$ cat src/rtl/serial_add_seq_if.sv
// Operand/result handshake bundle for serial_add_seq.
// The ovf signal exists only when SERIAL_ADD_OVF_EN is defined.
interface serial_add_seq_if #(
    parameter int unsigned WIDTH = 8
);
    logic             in_valid;
    logic             in_ready;
    logic [WIDTH-1:0] a;
    logic [WIDTH-1:0] b;
    logic             cin;
    logic             out_valid;
    logic             out_ready;
    logic [WIDTH-1:0] sum;
    logic             cout;
    logic             busy;
`ifdef SERIAL_ADD_OVF_EN
    logic             ovf;
`endif

    // Producer/consumer side of the adder
    modport master (
        output in_valid, a, b, cin, out_ready,
        input  in_ready, out_valid, sum, cout,
`ifdef SERIAL_ADD_OVF_EN
        input  ovf,
`endif
        input  busy
    );

    // Adder side
    modport slave (
        input  in_valid, a, b, cin, out_ready,
        output in_ready, out_valid, sum, cout,
`ifdef SERIAL_ADD_OVF_EN
        output ovf,
`endif
        output busy
    );
endinterface

$ cat src/rtl/full_adder.sv
// Single-bit full adder cell used by the bit-serial adder.
module full_adder (
    input  logic a,
    input  logic b,
    input  logic cin,
    output logic sum,
    output logic carry
);
    assign sum   = a ^ b ^ cin;
    assign carry = (a & b) | (cin & (a ^ b));
endmodule

$ cat src/rtl/serial_add_seq.sv
// Bit-serial adder controller: one operand bit pair per clock, LSB first.
// Optional signed-overflow output enabled by defining SERIAL_ADD_OVF_EN.
module serial_add_seq #(
    parameter int unsigned WIDTH = 8
) (
    input  logic             clk,
    input  logic             rst_n,
    serial_add_seq_if.slave  bus
);
    localparam int unsigned CNT_W = (WIDTH > 1) ? $clog2(WIDTH) : 1;

    typedef enum logic [1:0] {
        S_IDLE  = 2'd0,
        S_SHIFT = 2'd1,
        S_DONE  = 2'd2
    } state_t;

    state_t             r_state;
    state_t             w_state_nxt;
    logic [CNT_W-1:0]   r_cnt;
    logic [WIDTH-1:0]   r_a_sh;
    logic [WIDTH-1:0]   r_b_sh;
    logic [WIDTH-1:0]   r_sum_sh;
    logic               r_carry;
    logic [WIDTH-1:0]   r_sum;
    logic               r_cout;
    logic               r_in_ready;
    logic               r_out_valid;
    logic               r_busy;
    logic               w_fa_sum;
    logic               w_fa_carry;
    logic               w_accept;
    logic               w_last;
    logic [WIDTH-1:0]   w_sum_sh_nxt;

    full_adder u_fa (
        .a     (r_a_sh[0]),
        .b     (r_b_sh[0]),
        .cin   (r_carry),
        .sum   (w_fa_sum),
        .carry (w_fa_carry)
    );

    assign w_accept = (r_state == S_IDLE) && bus.in_valid;
    assign w_last   = (r_state == S_SHIFT) && (r_cnt == CNT_W'(WIDTH - 1));

    // New sum bit enters at the MSB so the LSB lands at bit 0 after WIDTH shifts
    generate
        if (WIDTH == 1) begin : g_sum_w1
            assign w_sum_sh_nxt = w_fa_sum;
        end else begin : g_sum_wn
            assign w_sum_sh_nxt = {w_fa_sum, r_sum_sh[WIDTH-1:1]};
        end
    endgenerate

    always_ff @(posedge clk or negedge rst_n) begin
        if (!rst_n) begin
            r_state <= S_IDLE;
        end else begin
            r_state <= w_state_nxt;
        end
    end

    always_comb begin
        w_state_nxt = r_state;
        case (r_state)
            S_IDLE:  if (bus.in_valid)  w_state_nxt = S_SHIFT;
            S_SHIFT: if (w_last)        w_state_nxt = S_DONE;
            S_DONE:  if (bus.out_ready) w_state_nxt = S_IDLE;
            default:                    w_state_nxt = S_IDLE;
        endcase
    end

    // Serial datapath
    always_ff @(posedge clk or negedge rst_n) begin
        if (!rst_n) begin
            r_a_sh   <= '0;
            r_b_sh   <= '0;
            r_sum_sh <= '0;
            r_carry  <= 1'b0;
            r_cnt    <= '0;
        end else if (w_accept) begin
            r_a_sh  <= bus.a;
            r_b_sh  <= bus.b;
            r_carry <= bus.cin;
            r_cnt   <= '0;
        end else if (r_state == S_SHIFT) begin
            r_a_sh   <= r_a_sh >> 1;
            r_b_sh   <= r_b_sh >> 1;
            r_sum_sh <= w_sum_sh_nxt;
            r_carry  <= w_fa_carry;
            r_cnt    <= r_cnt + CNT_W'(1);
        end
    end

    // Result registers load only on the edge that enters DONE
    always_ff @(posedge clk or negedge rst_n) begin
        if (!rst_n) begin
            r_sum  <= '0;
            r_cout <= 1'b0;
        end else if (w_last) begin
            r_sum  <= w_sum_sh_nxt;
            r_cout <= w_fa_carry;
        end
    end

`ifdef SERIAL_ADD_OVF_EN
    logic r_ovf;

    // Carry into MSB differs from carry out of MSB
    always_ff @(posedge clk or negedge rst_n) begin
        if (!rst_n) begin
            r_ovf <= 1'b0;
        end else if (w_last) begin
            r_ovf <= r_carry ^ w_fa_carry;
        end
    end

    assign bus.ovf = r_ovf;
`endif

    // Handshake/status flags registered from the next state
    always_ff @(posedge clk or negedge rst_n) begin
        if (!rst_n) begin
            r_in_ready  <= 1'b1;
            r_out_valid <= 1'b0;
            r_busy      <= 1'b0;
        end else begin
            r_in_ready  <= (w_state_nxt == S_IDLE);
            r_out_valid <= (w_state_nxt == S_DONE);
            r_busy      <= (w_state_nxt != S_IDLE);
        end
    end

    assign bus.in_ready  = r_in_ready;
    assign bus.out_valid = r_out_valid;
    assign bus.busy      = r_busy;
    assign bus.sum       = r_sum;
    assign bus.cout      = r_cout;
endmodule

$ cat src/flat_wrapper.sv
// flat-port wrapper written by rule: the top's interface ports become plain ports
module serial_add_seq_flat 
#(
    parameter int unsigned WIDTH = 8
)
  (clk, rst_n, bus_in_valid, bus_a, bus_b, bus_cin, bus_out_ready, bus_in_ready, bus_out_valid, bus_sum, bus_cout, bus_busy);
  serial_add_seq_if #(.WIDTH(WIDTH)) bus_i ();
  input  logic clk;
  input  logic rst_n;
  input wire logic [$bits(bus_i.in_valid)-1:0] bus_in_valid;
  input wire logic [$bits(bus_i.a)-1:0] bus_a;
  input wire logic [$bits(bus_i.b)-1:0] bus_b;
  input wire logic [$bits(bus_i.cin)-1:0] bus_cin;
  input wire logic [$bits(bus_i.out_ready)-1:0] bus_out_ready;
  output wire logic [$bits(bus_i.in_ready)-1:0] bus_in_ready;
  output wire logic [$bits(bus_i.out_valid)-1:0] bus_out_valid;
  output wire logic [$bits(bus_i.sum)-1:0] bus_sum;
  output wire logic [$bits(bus_i.cout)-1:0] bus_cout;
  output wire logic [$bits(bus_i.busy)-1:0] bus_busy;
  assign bus_i.in_valid = bus_in_valid;
  assign bus_i.a = bus_a;
  assign bus_i.b = bus_b;
  assign bus_i.cin = bus_cin;
  assign bus_i.out_ready = bus_out_ready;
  assign bus_in_ready = bus_i.in_ready;
  assign bus_out_valid = bus_i.out_valid;
  assign bus_sum = bus_i.sum;
  assign bus_cout = bus_i.cout;
  assign bus_busy = bus_i.busy;
  serial_add_seq #(.WIDTH(WIDTH)) u_core (.clk(clk), .rst_n(rst_n), .bus(bus_i));
endmodule
$ cat config.mk
export PLATFORM = asap7
export DESIGN_NAME = serial_add_seq_flat
export DESIGN_NICKNAME = d
export VERILOG_FILES = /design/src/rtl/serial_add_seq_if.sv /design/src/rtl/full_adder.sv /design/src/rtl/serial_add_seq.sv /design/src/flat_wrapper.sv
export SDC_FILE = /design/constraint.sdc
export NUM_CORES = 1
export LEC_CHECK = 0
export ABC_CLOCK_PERIOD_IN_PS = 270
export BUFFER_PORTS_ARGS = -buffer_cell BUFx2_ASAP7_75t_R
export CORE_ASPECT_RATIO = 0.7
export CORE_MARGIN = 2
export CORE_UTILIZATION = 43
export CORNER = TC
export DETAILED_ROUTE_END_ITERATION = 6
export SLEW_MARGIN = 30
export SYNTH_ARGS = -nofsm -noshare
export SYNTH_HDL_FRONTEND = slang
export SYNTH_SLANG_ARGS = --single-unit
$ cat constraint.sdc
# times in ps, capacitances in fF
create_clock -name clk -period 270 [get_ports clk]
set_input_delay 54 -clock clk [delete_from_list [all_inputs] [get_ports clk]]
set_output_delay 54 -clock clk [all_outputs]
set_load 1 [all_outputs]
Word-level counts from Yosys, hierarchy flattened
Index checks and enable logic that the tools add are counted. W data, S select, Z words.

Flip-flop bits (word level): 42. Bits of input ports: 21. Output and inout port bits: 12. Word-level logic and storage cells: 41.

Add/subtract/negate cells: 1. Eq/ne operators: 4. Multiplexer cells: 12. Bitwise operators: 6. Reduce and logical (&&, ||, !) cells: 7.

Operator list (number): $mux W8 (4); $mux W2 (3); $mux W3 (2); $pmux W2 S3 (1); $eq A2 B2 Y1 const B (2); $logic_not A2 Y1 (2); $reduce_bool A2 Y1 (2); $add A3 B1 Y3 const B (1); $eq A3 B3 Y1 const B (1); $and A1 B1 Y1 (2); $eq A2 B1 Y1 const B (1); $logic_and A1 B1 Y1 (2); $mux W1 (2); $reduce_and A2 Y1 (1); $xor A1 B1 Y1 (2); $not A1 Y1 (1); $or A1 B1 Y1 (1).

Logic depth before layout (Yosys ltp)
Gate-level depths: netlist of run 1.

Depth in word-level cells: 5. Gate-level depth with buffers: 6. Mapped depth without buffers: 5.

Cells and area by module
Synthesis of run 1 repeated with hierarchy kept, for this count alone.

Cell total of the unflattened synthesis: 191. Area total of the unflattened synthesis: 28.941 um^2.

By module, submodules not included: serial_add_seq (instances 1, cells an instance 188, area each 28.591 um^2, sequential area each 15.163 um^2); full_adder (instances 1, cells an instance 3, area each 0.350 um^2, sequential area each 0.000 um^2).

Worst setup path before layout of run 1
OpenSTA, ideal clock, no wires.

Path kind: flip-flop to flip-flop. From: reg u_core.r_cnt[0]. To: reg u_core.r_sum[4], in the netlist u_core.bus.sum[4]. Library setup time: 18.8 ps. Data arrival time: 197.0 ps. Data required time: 251.2 ps. Path slack: 54.2 ps. Cell stages (with the launch flop): 7. Buffers on the path: 2. Clock period less this slack: 215.8 ps. Path through: DFFASRHQNx1 NOR2x2 AND4x1 BUFx6f BUFx12f NAND2x1 OA21x2.

Longest elaborated chain between the ends: 2.

RTL lines: start: declaration (RTL line serial_add_seq.sv:20) `logic [CNT_W-1:0] r_cnt;`; start signal: assignment (RTL line serial_add_seq.sv:92) `r_cnt <= r_cnt + CNT_W'(1);`; $eq A3 B3 Y1 (RTL line serial_add_seq.sv:45) `assign w_last = (r_state == S_SHIFT) && (r_cnt == CNT_W'(WIDTH - 1));`; $logic_and A1 B1 Y1 (RTL line serial_add_seq.sv:45); end signal: assignment (RTL line serial_add_seq.sv:102) `r_sum <= w_sum_sh_nxt;`; end: declaration (RTL line serial_add_seq.sv:25) `logic [WIDTH-1:0] r_sum;`.

Every way passes these cells. A chain may end at the register's enable or synchronous reset.

Worst setup path in the final report of run 1
From: reg u_core.r_out_valid, in the netlist u_core.bus.out_valid. To: out bus_out_valid.

RTL lines: start: declaration (RTL line serial_add_seq.sv:28) `logic r_out_valid;`; start signal: assignment (RTL line serial_add_seq.sv:130) `r_out_valid <= (w_state_nxt == S_DONE);`; end: declaration (RTL line flat_wrapper.sv:16) `output wire logic [$bits(bus_i.out_valid)-1:0] bus_out_valid;`.

No word-level cell between the ends.

==> run_results.csv, run 1 <==
group,metric,value,unit
critical_path,crit-reg2reg-launch,"u_core.r_cnt[0]$_DFFE_PN0P_",
synthesis,synth.distinct_cells,25,
floorplan,rows,24,
floorplan,core,63.0,sq um
finish,fin_area,34.7,sq um
critical_path,path_buf_inv,2,
clocking,cts_resized,0,
drt,route.antenna.remaining_nets,0,
synthesis,synthCells,194,
drt,wl_per_cell,1.72,um
min_path,min_path_type,"input port to asynchronous set/reset pin",
sta,fin_tns_setup,0,ps
synthesis,yosysTopAreaCellShare,52.3,%
critical_path,cp-start-kind,"flop",
drt,wl_m2,238,um
place,placed_cell_area,33.9,sq um
global_routing,overflow,0,
clocking,cts-htree-levels,2,
sta,fmax,3.94,GHz
finish,antennaDiodeCount,0,
place,dpl.cell_count,309,
critical_path,critical_path_class,"flop to output pin",
clocking,clk_path_buf_depth,2,
finish,layout.nets,290,
clocking,clockRootBuffer,"BUFx2",
critical_path,r2r_slack,36,ps
job,cap_violations,0,
synthesis,synthTopCellsByArea,"DFFASRHQNx1, AND3x1, AOI22x1",
synthesis,postSynthAreaPerCell,0.149,sq um
drt,routed.top_layer,"M5",
global_routing,grt_max_degree,28,
synthesis,yosysSeqAreaShare,52.3,%
place,place_congestion,0.525,
sta,min_period_over_period,93.9,%
drt,via_per_inst,6.15,
power_and_ir_drop,peakVddDrop,5.60,mV
drt,num_vias,1951,
synthesis,yosys_register_bits,40,
place,place_hpwl,394,um
drt,drc,0,
drt,drt_iter0_markers,47,
floorplan,floorplan.die_area,150,sq um
critical_path,slowest_stage,"DFFASRHQNx1",
sta,period_needed,254,ps
floorplan,io_pins,33,
critical_path,arrival,200,ps
synthesis,synth_warnings,1,
power_and_ir_drop,p_per_area,23800,nW/um^2
finish,fin_cells,317,
drt,wl_m3,233,um
clocking,cts_made_buffers,5,
critical_path,crit_path_end_kind,"output pin",
place,io_buffers,32,
drt,totalWireLength,544,um
critical_path,critical_path.cell_chain,"INVx1 > BUFx2",
clocking,cts_hold_buf,0,
sta,finClkSkew,5.85,ps
synthesis,syn_area,29.0,sq um
outcome,outcome,"finished clean",
clocking,cts_tree,"done",
global_routing,grt_pass1_vias,1810,
finish,area_delta_synth_final,19.7,%
critical_path,startpoint,"u_core.bus.out_valid$_DFF_PN0_",
global_routing,grt_pass1_wl,909,um
clocking,clock_latency,56,ps
sta,rsz0062_at_grt,"false",
sta,setup_viol,0,
floorplan,start_util,46.0,%
clocking,cts_num_sinks,40,
sta,worst_pin_slew,133,ps
sta,maxSlewViolCount,0,
critical_path,reg2reg_depth,4,
critical_path,slowest_delay,86,ps
sta,hold_violations,0,
drt,m4WireLength,43,um
clocking,path_clk_slew,39,ps
finish,final_cell_mix,"DFFASRHQNx1, TIEHIx1, BUFx2, INVx1, AND3x1",
sta,hold-worst-slack,8.44,ps
floorplan,die_width,13.8,um
floorplan,chipHeight,10.9,um
clocking,post-cts-setup-buffers,0,
global_routing,grt_usage,4.55,%
synthesis,synth_area_leader_cell,"DFFASRHQNx1",
finish,n_fill_cell,348,
power_and_ir_drop,p_leak,21.8,nW
critical_path,crit_fanout,5,
critical_path,r2r-end,"u_core.bus.cout$_DFFE_PN0P_",
finish,drive_above_1_share,25.3,%
drt,first_pass_iters,2,
critical_path,crit_required,216,ps
sta,max_slew_margin,58.4,%
critical_path,crit_family,"flip-flops",
## registers in the layout (all words and copies together) (netlist names)
signal / cells
u_core.bus.busy: 1
u_core.bus.sum: 8
u_core.bus.cout: 1
u_core.r_cnt: 3
u_core.bus.out_valid: 1
u_core.r_carry: 1
u_core.r_b_sh: 8
u_core.bus.in_ready: 1
u_core.r_a_sh: 8
u_core.r_state: 1
u_core.r_sum_sh: 7
## metrics by stage
step | utilization [%] | total power [W] | worst slack [ps]
after floorplan | - | 0.000670 | 54.2
after global placement | 53.9 | 0.000731 | 44.2
after detailed placement | 53.9 | 0.000733 | 44.8
after CTS | 55.0 | 0.000828 | 15.6
after global routing | 55.0 | 0.000859 | 7.93
final | 55.0 | 0.000823 | 16.4
## power breakdown
part           internal (W)  leakage [nW]  switching, W
logic              0.000183          13.9      0.000184
clock network     0.0000377         0.827     0.0000621
registers          0.000293          7.16     0.0000629
## worst reg2reg max path, stage delays in order (launching register included)
cell and delay [ps]:
DFFASRHQNx1 93, NOR2x2 20, AND4x1 32, BUFx3 36
OA21x2 38
## routing by layer
| layer | up-vias | global-route usage (%) |
|---|---|---|
| M7 | - | 0 |
| M6 | 0 | 0 |
| M5 | 0 | 1.94 |
| M4 | 25 | 1.87 |
| M3 | 103 | 7.44 |
| M2 | 1076 | 11.2 |
| M1 | 747 | - |
## cell usage after synthesis, drive strengths merged
cell and number:
DFFASRHQN 40, INV 34, AND3 26, AO21 19, OA21 14, AOI22 12, BUF 12, NAND2 12
AOI21 7, NOR2 6, OR4 3, AO22 2, OAI21 2, AND4 1, FA 1, OA211 1
OR3 1, TIEHI 1
## logic make-up after synthesis
group / count (synthesis) / share of synthesized area [%]
AOI/OAI and AO/OA: 57 / 21.7
and+or+nand+nor: 49 / 15.6
buffers and inverters: 46 / 9.51
DFF: 40 / 52.3
adders and majority gates: 1 / 0.705
other: 1 / 0.151
## layout make-up
class                      instances  area [sq um]  share of cell area [%]
multi-input combinational        107          11.0                    31.7
tap                               48          1.40                    4.04
sequential                        40          15.2                    43.7
tie                               40          1.75                    5.05
inverter                          34          1.53                    4.42
clock inverter                     2         0.160                   0.463
clock buffer                       6         0.569                    1.64
timing repair buffer              40          3.09                    8.92
## worst max-delay path by stage
stage,endpoint,depth (start not counted)
after floorplan,u_core.bus.sum[4]$_DFFE_PN0P_,6
after global placement,u_core.bus.out_valid$_DFF_PN0_,4
after detailed placement,u_core.bus.out_valid$_DFF_PN0_,4
after CTS,bus_out_valid,2
after global routing,bus_out_valid,2
final,bus_out_valid,2
Note: power is estimated with default switching activity, not from simulation.
==> inputs of run 2 (changes only) <==
--- a/config.mk
+++ b/config.mk
@@ -5,12 +5,14 @@
 export SDC_FILE = /design/constraint.sdc
 export NUM_CORES = 1
 export LEC_CHECK = 0
+export ABC_AREA = 1
 export ABC_CLOCK_PERIOD_IN_PS = 270
 export BUFFER_PORTS_ARGS = -buffer_cell BUFx2_ASAP7_75t_R
 export CORE_ASPECT_RATIO = 0.7
 export CORE_MARGIN = 2
 export CORE_UTILIZATION = 43
 export CORNER = TC
+export CTS_BUF_LIST = BUFx4_ASAP7_75t_R BUFx8_ASAP7_75t_R
 export DETAILED_ROUTE_END_ITERATION = 6
 export SLEW_MARGIN = 30
 export SYNTH_ARGS = -nofsm -noshare
==> run_results.csv, run 2 <==
group,metric,value,unit
synthesis,yosys_register_bits,40,
sta,min_period_over_period,94.6,%
synthesis,synth.distinct_cells,23,
place,dpl.cell_count,345,
sta,finClkSkew,3.39,ps
floorplan,core,73.9,sq um
sta,period_needed,255,ps
sta,rsz0062_at_grt,"false",
place,placed_cell_area,38.9,sq um
min_path,min_path_type,"input port to asynchronous set/reset pin",
floorplan,rows,26,
finish,fin_cells,354,
place,place_congestion,0.541,
drt,drt_iter0_markers,45,
synthesis,synthCells,223,
floorplan,die_width,14.6,um
critical_path,crit_fanout,17,
finish,final_cell_mix,"INVx1, DFFASRHQNx1, TIEHIx1, NAND2x1, BUFx2",
drt,route.antenna.remaining_nets,0,
synthesis,synth_warnings,1,
sta,fin_tns_setup,0,ps
clocking,clk_path_buf_depth,2,
power_and_ir_drop,peakVddDrop,6.39,mV
synthesis,synth_area_leader_cell,"DFFASRHQNx1",
floorplan,io_pins,33,
sta,setup_viol,0,
sta,hold-worst-slack,4.65,ps
synthesis,postSynthAreaPerCell,0.152,sq um
finish,layout.nets,323,
synthesis,ys_top_cells_by_count,"DFFASRHQNx1, INVx1, NAND2x1",
critical_path,arrival,201,ps
critical_path,crit_required,216,ps
floorplan,chipHeight,11.4,um
synthesis,yosysTopAreaCellShare,44.8,%
drt,wl_m2,239,um
drt,wl_per_cell,1.55,um
critical_path,cp-start-kind,"flop",
finish,area_delta_synth_final,17.8,%
critical_path,crit_path_end_kind,"output pin",
finish,fin_area,39.8,sq um
critical_path,critical_path_class,"flop to output pin",
job,cap_violations,0,
finish,n_fill_cell,424,
sta,worst_pin_slew,81.3,ps
clocking,clock_latency,56,ps
finish,drive_above_1_share,21.9,%
drt,num_vias,2002,
clocking,cts_resized,0,
clocking,cts_num_sinks,40,
synthesis,synthFlopType,"DFFASRHQNx1",
clocking,clockRootBuffer,"BUFx4",
global_routing,grt_pass1_wl,922,um
global_routing,overflow,0,
global_routing,grt_pass1_vias,1896,
outcome,outcome,"finished clean",
finish,antennaDiodeCount,0,
sta,max_slew_margin,74.6,%
drt,drc,0,
clocking,cts_made_buffers,5,
synthesis,synthTopCellsByArea,"DFFASRHQNx1, NAND2x1, NOR3x1",
synthesis,yosysSeqAreaShare,44.8,%
synthesis,async_flop_share,100,%
floorplan,start_util,45.7,%
sta,fmax,3.91,GHz
drt,first_pass_iters,3,
place,place_hpwl,414,um
drt,wl_m3,231,um
clocking,path_clk_slew,22,ps
place,io_buffers,32,
floorplan,floorplan.die_area,167,sq um
drt,totalWireLength,547,um
drt,m4WireLength,46,um
place,place_ws,29.8,ps
clocking,cts-htree-levels,2,
power_and_ir_drop,p_per_area,21600,nW/um^2
power_and_ir_drop,p_leak,24.5,nW
global_routing,grt_max_degree,25,
global_routing,grt_usage,4.26,%
clocking,cts_tree,"done",
drt,via_per_inst,5.66,
sta,worst_slack,14.6,ps
sta,hold_violations,0,
sta,maxSlewViolCount,0,
synthesis,syn_area,33.8,sq um
-- run 2: cell types whose count changed after synthesis, moves of 12 or more --
cell,change
AND3x1,-26
NOR3x1,+17
AO21x1,-12
OA21x2,-13
NAND2x1,+26
AOI22x1,-12
-- run 2: worst max-delay path, stage by stage, from the launching register on --
cell	delay [ps]
DFFASRHQNx1	71
INVx3	12
BUFx6f	31
BUFx2	28
-- run 2: final cells by class --
type | count | area, sq um | area share, %
clock buffers | 8 | 0.889 | 2.23
multi-input cells | 128 | 15.1 | 37.8
well taps | 52 | 1.52 | 3.81
tie cells | 40 | 1.75 | 4.39
repair buffers | 43 | 3.41 | 8.57
inverters | 43 | 2.03 | 5.09
flip-flops and latches | 40 | 15.2 | 38.1
-- run 2: worst paths after layout --
path | cells after the start | endpoint | slack [ps] | startpoint
max | 3 | bus_out_valid | 15 | u_core.bus.out_valid$_DFF_PN0_
min in group clk | 3 | u_core.r_b_sh[1]$_DFFE_PN0P_ | 15 | bus_b[1]
max reg2reg | 4 | u_core.bus.in_ready$_DFF_PN1_ | 36 | u_core.r_state[0]$_DFF_PN0_
min reg2reg | 1 | u_core.r_b_sh[7]$_DFFE_PN0P_ | 59 | u_core.r_b_sh[7]$_DFFE_PN0P_
min | 1 | u_core.r_sum_sh[4]$_DFFE_PN0P_ | 5 | rst_n
max in group asynchronous | 2 | u_core.bus.sum[0]$_DFFE_PN0P_ | 199 | rst_n
-- run 2: repair_timing --
| item | in CTS | in global routing |
|---|---|---|
| setup buffers | 1 | 0 |
| setup endpoints to repair | 1 | 0 |
| hold buffers | 0 | 0 |
-- run 2: cell families after synthesis --
family	after synthesis	synth area share (%)
AND/OR/NAND/NOR	85	29.8
XOR/XNOR	1	0.474
buffers and inverters	54	10.4
flip-flops	40	44.8
other	1	0.129
adder cells (fa/ha/maj)	1	0.604
AO/OA/AOI/OAI	41	13.8
-- run 2: metal layers --
metal	part of all wire (%)	track usage (%)
M2	44	10.5
M3	42	6.99
M4	8.4	1.89
M5	5.5	1.64
M6	0	0
M7	0	0
-- run 2: metrics by stage --
stage          power, W  utilization (%)
2_1_floorplan  0.000712                -
3_3_place_gp   0.000754             52.6
3_5_place_dp   0.000756             52.6
4_1_cts        0.000870             53.9
5_1_grt        0.000903             53.9
6_report       0.000861             53.9
-- run 2: power by group --
group / total (W) / switching, W / internal, W / leakage [nW]
registers: 0.000307 / 0.0000493 / 0.000257 / 6.48
logic: 0.000441 / 0.000279 / 0.000162 / 16.9
clock network: 0.000114 / 0.0000553 / 0.0000589 / 1.07
total: 0.000861 / 0.000383 / 0.000478 / 24.5
==> inputs of run 3 (changes only) <==
--- a/config.mk
+++ b/config.mk
@@ -6,13 +6,12 @@
 export NUM_CORES = 1
 export LEC_CHECK = 0
 export ABC_AREA = 1
-export ABC_CLOCK_PERIOD_IN_PS = 270
+export ABC_CLOCK_PERIOD_IN_PS = 240
 export BUFFER_PORTS_ARGS = -buffer_cell BUFx2_ASAP7_75t_R
-export CORE_ASPECT_RATIO = 0.7
 export CORE_MARGIN = 2
 export CORE_UTILIZATION = 43
 export CORNER = TC
-export CTS_BUF_LIST = BUFx4_ASAP7_75t_R BUFx8_ASAP7_75t_R
+export CTS_BUF_LIST = BUFx2_ASAP7_75t_R
 export DETAILED_ROUTE_END_ITERATION = 6
 export SLEW_MARGIN = 30
 export SYNTH_ARGS = -nofsm -noshare
==> constraint.sdc (replaced) <==
# times in ps, capacitances in fF
create_clock -name clk -period 240 [get_ports clk]
set_input_delay 48 -clock clk [delete_from_list [all_inputs] [get_ports clk]]
set_output_delay 48 -clock clk [all_outputs]
set_load 1 [all_outputs]
==> run_results.csv, run 3 (synthesized netlist as in run 2, its figures left out) <==
group,metric,value,unit
clocking,path_clk_slew,36,ps
min_path,min_path_type,"input port to asynchronous set/reset pin",
drt,first_pass_iters,2,
critical_path,r2r_slack,16,ps
floorplan,floorplan.die_area,166,sq um
sta,worst_pin_slew,81.6,ps
critical_path,r2r-end,"u_core.r_b_sh[5]$_DFFE_PN0P_",
global_routing,grt_max_degree,23,
sta,setup_viol,0,
clocking,cts_made_buffers,5,
clocking,clock_latency,53,ps
drt,m4WireLength,43,um
power_and_ir_drop,finalPower,0.000941,W
finish,layout.nets,329,
clocking,clockRootBuffer,"BUFx2",
clocking,cts_tree,"done",
place,place_hpwl,413,um
finish,fin_area,40.4,sq um
power_and_ir_drop,p_leak,24.8,nW
sta,min_period_over_period,93.3,%
global_routing,grt_pass1_vias,1892,
sta,finClkSkew,5.63,ps
critical_path,reg2reg_depth,6,
global_routing,grt_usage,4.27,%
floorplan,chipHeight,12.9,um
drt,drc,0,
sta,fmax,4.46,GHz
critical_path,cp-start-kind,"flop",
finish,antennaDiodeCount,0,
drt,route.antenna.remaining_nets,0,
place,io_buffers,32,
critical_path,crit-reg2reg-launch,"u_core.bus.out_valid$_DFF_PN0_",
clocking,cts_num_sinks,40,
outcome,outcome,"finished clean",
sta,period_needed,224,ps
place,place_congestion,0.523,
power_and_ir_drop,p_per_area,23300,nW/um^2
sta,maxSlewViolCount,0,
floorplan,rows,32,
place,dpl.cell_count,361,
clocking,clk_path_buf_depth,2,
critical_path,crit_fanout,7,
finish,area_delta_synth_final,19.4,%
critical_path,crit_required,277,ps
sta,fin_tns_setup,0,ps
finish,fin_cells,371,
drt,wl_m2,225,um
critical_path,crit_path_end_kind,"flop",
clocking,cts-htree-levels,2,
job,cap_violations,0,
drt,num_vias,2023,
global_routing,overflow,0,
power_and_ir_drop,peakVddDrop,6.35,mV
floorplan,core,76.0,sq um
global_routing,grt_pass1_wl,922,um
sta,max_slew_margin,74.5,%
critical_path,critical_path_class,"flop to flop",
drt,drt_iter0_markers,44,
drt,totalWireLength,547,um
floorplan,die_width,12.9,um
floorplan,io_pins,33,
drt,wl_m3,252,um
critical_path,arrival,261,ps
floorplan,start_util,44.5,%
sta,rsz0062_at_grt,"false",
drt,via_per_inst,5.45,
finish,final_cell_mix,"INVx1, DFFASRHQNx1, TIEHIx1, BUFx2, NAND2x1",
finish,drive_above_1_share,23.1,%
drt,wl_per_cell,1.47,um
place,placed_cell_area,39.6,sq um
sta,hold_violations,0,
run 3: cell count changes in the layout (fill, tap and decap cells not counted):
| cell | delta |
|---|---|
| BUFx2 | +7 |
| BUFx4 | -7 |
| INVx2 | +1 |
| BUFx6f | +1 |
| BUFx8 | -1 |
| INVx3 | -1 |
| BUFx3 | +4 |
| INVx4 | +1 |
run 3: per-stage QoR:
stage / hold WS [ps] / setup slack [ps] / util, %
after CTS: 4.69 / 16.4 / 53.1
final: 6.04 / 16.0 / 53.1
after floorplan: 21.3 / 14.6 / -
after detailed placement: 55.4 / 12.4 / 52.1
after global placement: 54.9 / 13.4 / 52.1
after global routing: 3.21 / 6.15 / 53.1
run 3: what timing repair did:
action / in CTS / in global routing
setup endpoints to repair: 1 / 0
setup buffers: 2 / 0
hold buffers: 1 / 0
gates resized for setup: 1 / 0
endpoints found under the hold margin: 9 / 0
run 3: area by class of cell:
type	instances	area, sq um
clock buffer	6	0.437
sequential	40	15.2
tap	64	1.87
multi-input combinational	128	15.1
tie	40	1.75
timing repair buffer	49	3.98
clock inverter	1	0.0583
inverter	43	2.04
fill	437	35.7
run 3: worst max path at each step:
stage / startpoint / to / slack [ps] / depth (start not counted)
2_1_floorplan: u_core.r_state[0]$_DFF_PN0_ / u_core.r_a_sh[2]$_DFFE_PN0P_ / 15 / 6
3_3_place_gp: u_core.bus.out_valid$_DFF_PN0_ / bus_out_valid / 13 / 2
3_5_place_dp: u_core.bus.out_valid$_DFF_PN0_ / bus_out_valid / 12 / 2
4_1_cts: u_core.bus.out_valid$_DFF_PN0_ / u_core.r_b_sh[3]$_DFFE_PN0P_ / 16 / 6
5_1_grt: u_core.r_a_sh[0]$_DFFE_PN0P_ / u_core.bus.sum[7]$_DFFE_PN0P_ / 6 / 5
6_report: u_core.bus.out_valid$_DFF_PN0_ / u_core.r_b_sh[5]$_DFFE_PN0P_ / 16 / 6
run 3: per-layer routing:
layer / GRT usage, % / vias up / part of all wire (%)
M2: 9.84 / 1106 / 41
M4: 1.78 / 25 / 7.9
M6: 0 / 0 / 0
M1: - / 810 / -
M7: 0 / - / 0
M5: 1.43 / 0 / 4.8
M3: 7.88 / 82 / 46
run 3: worst max-delay path, cell delays in order, from the launching register on:
cell and delay (ps):
DFFASRHQNx1 77, BUFx3 33, BUFx3 23, OAI21x1 12, BUFx3 33, AOI21x1 18, NAND2x2 12
run 3: power by group:
group,switching (W),internal (W)
sequential,0.0000518,0.000289
clock,0.0000600,0.0000265
combinational,0.000319,0.000196
total,0.000430,0.000511
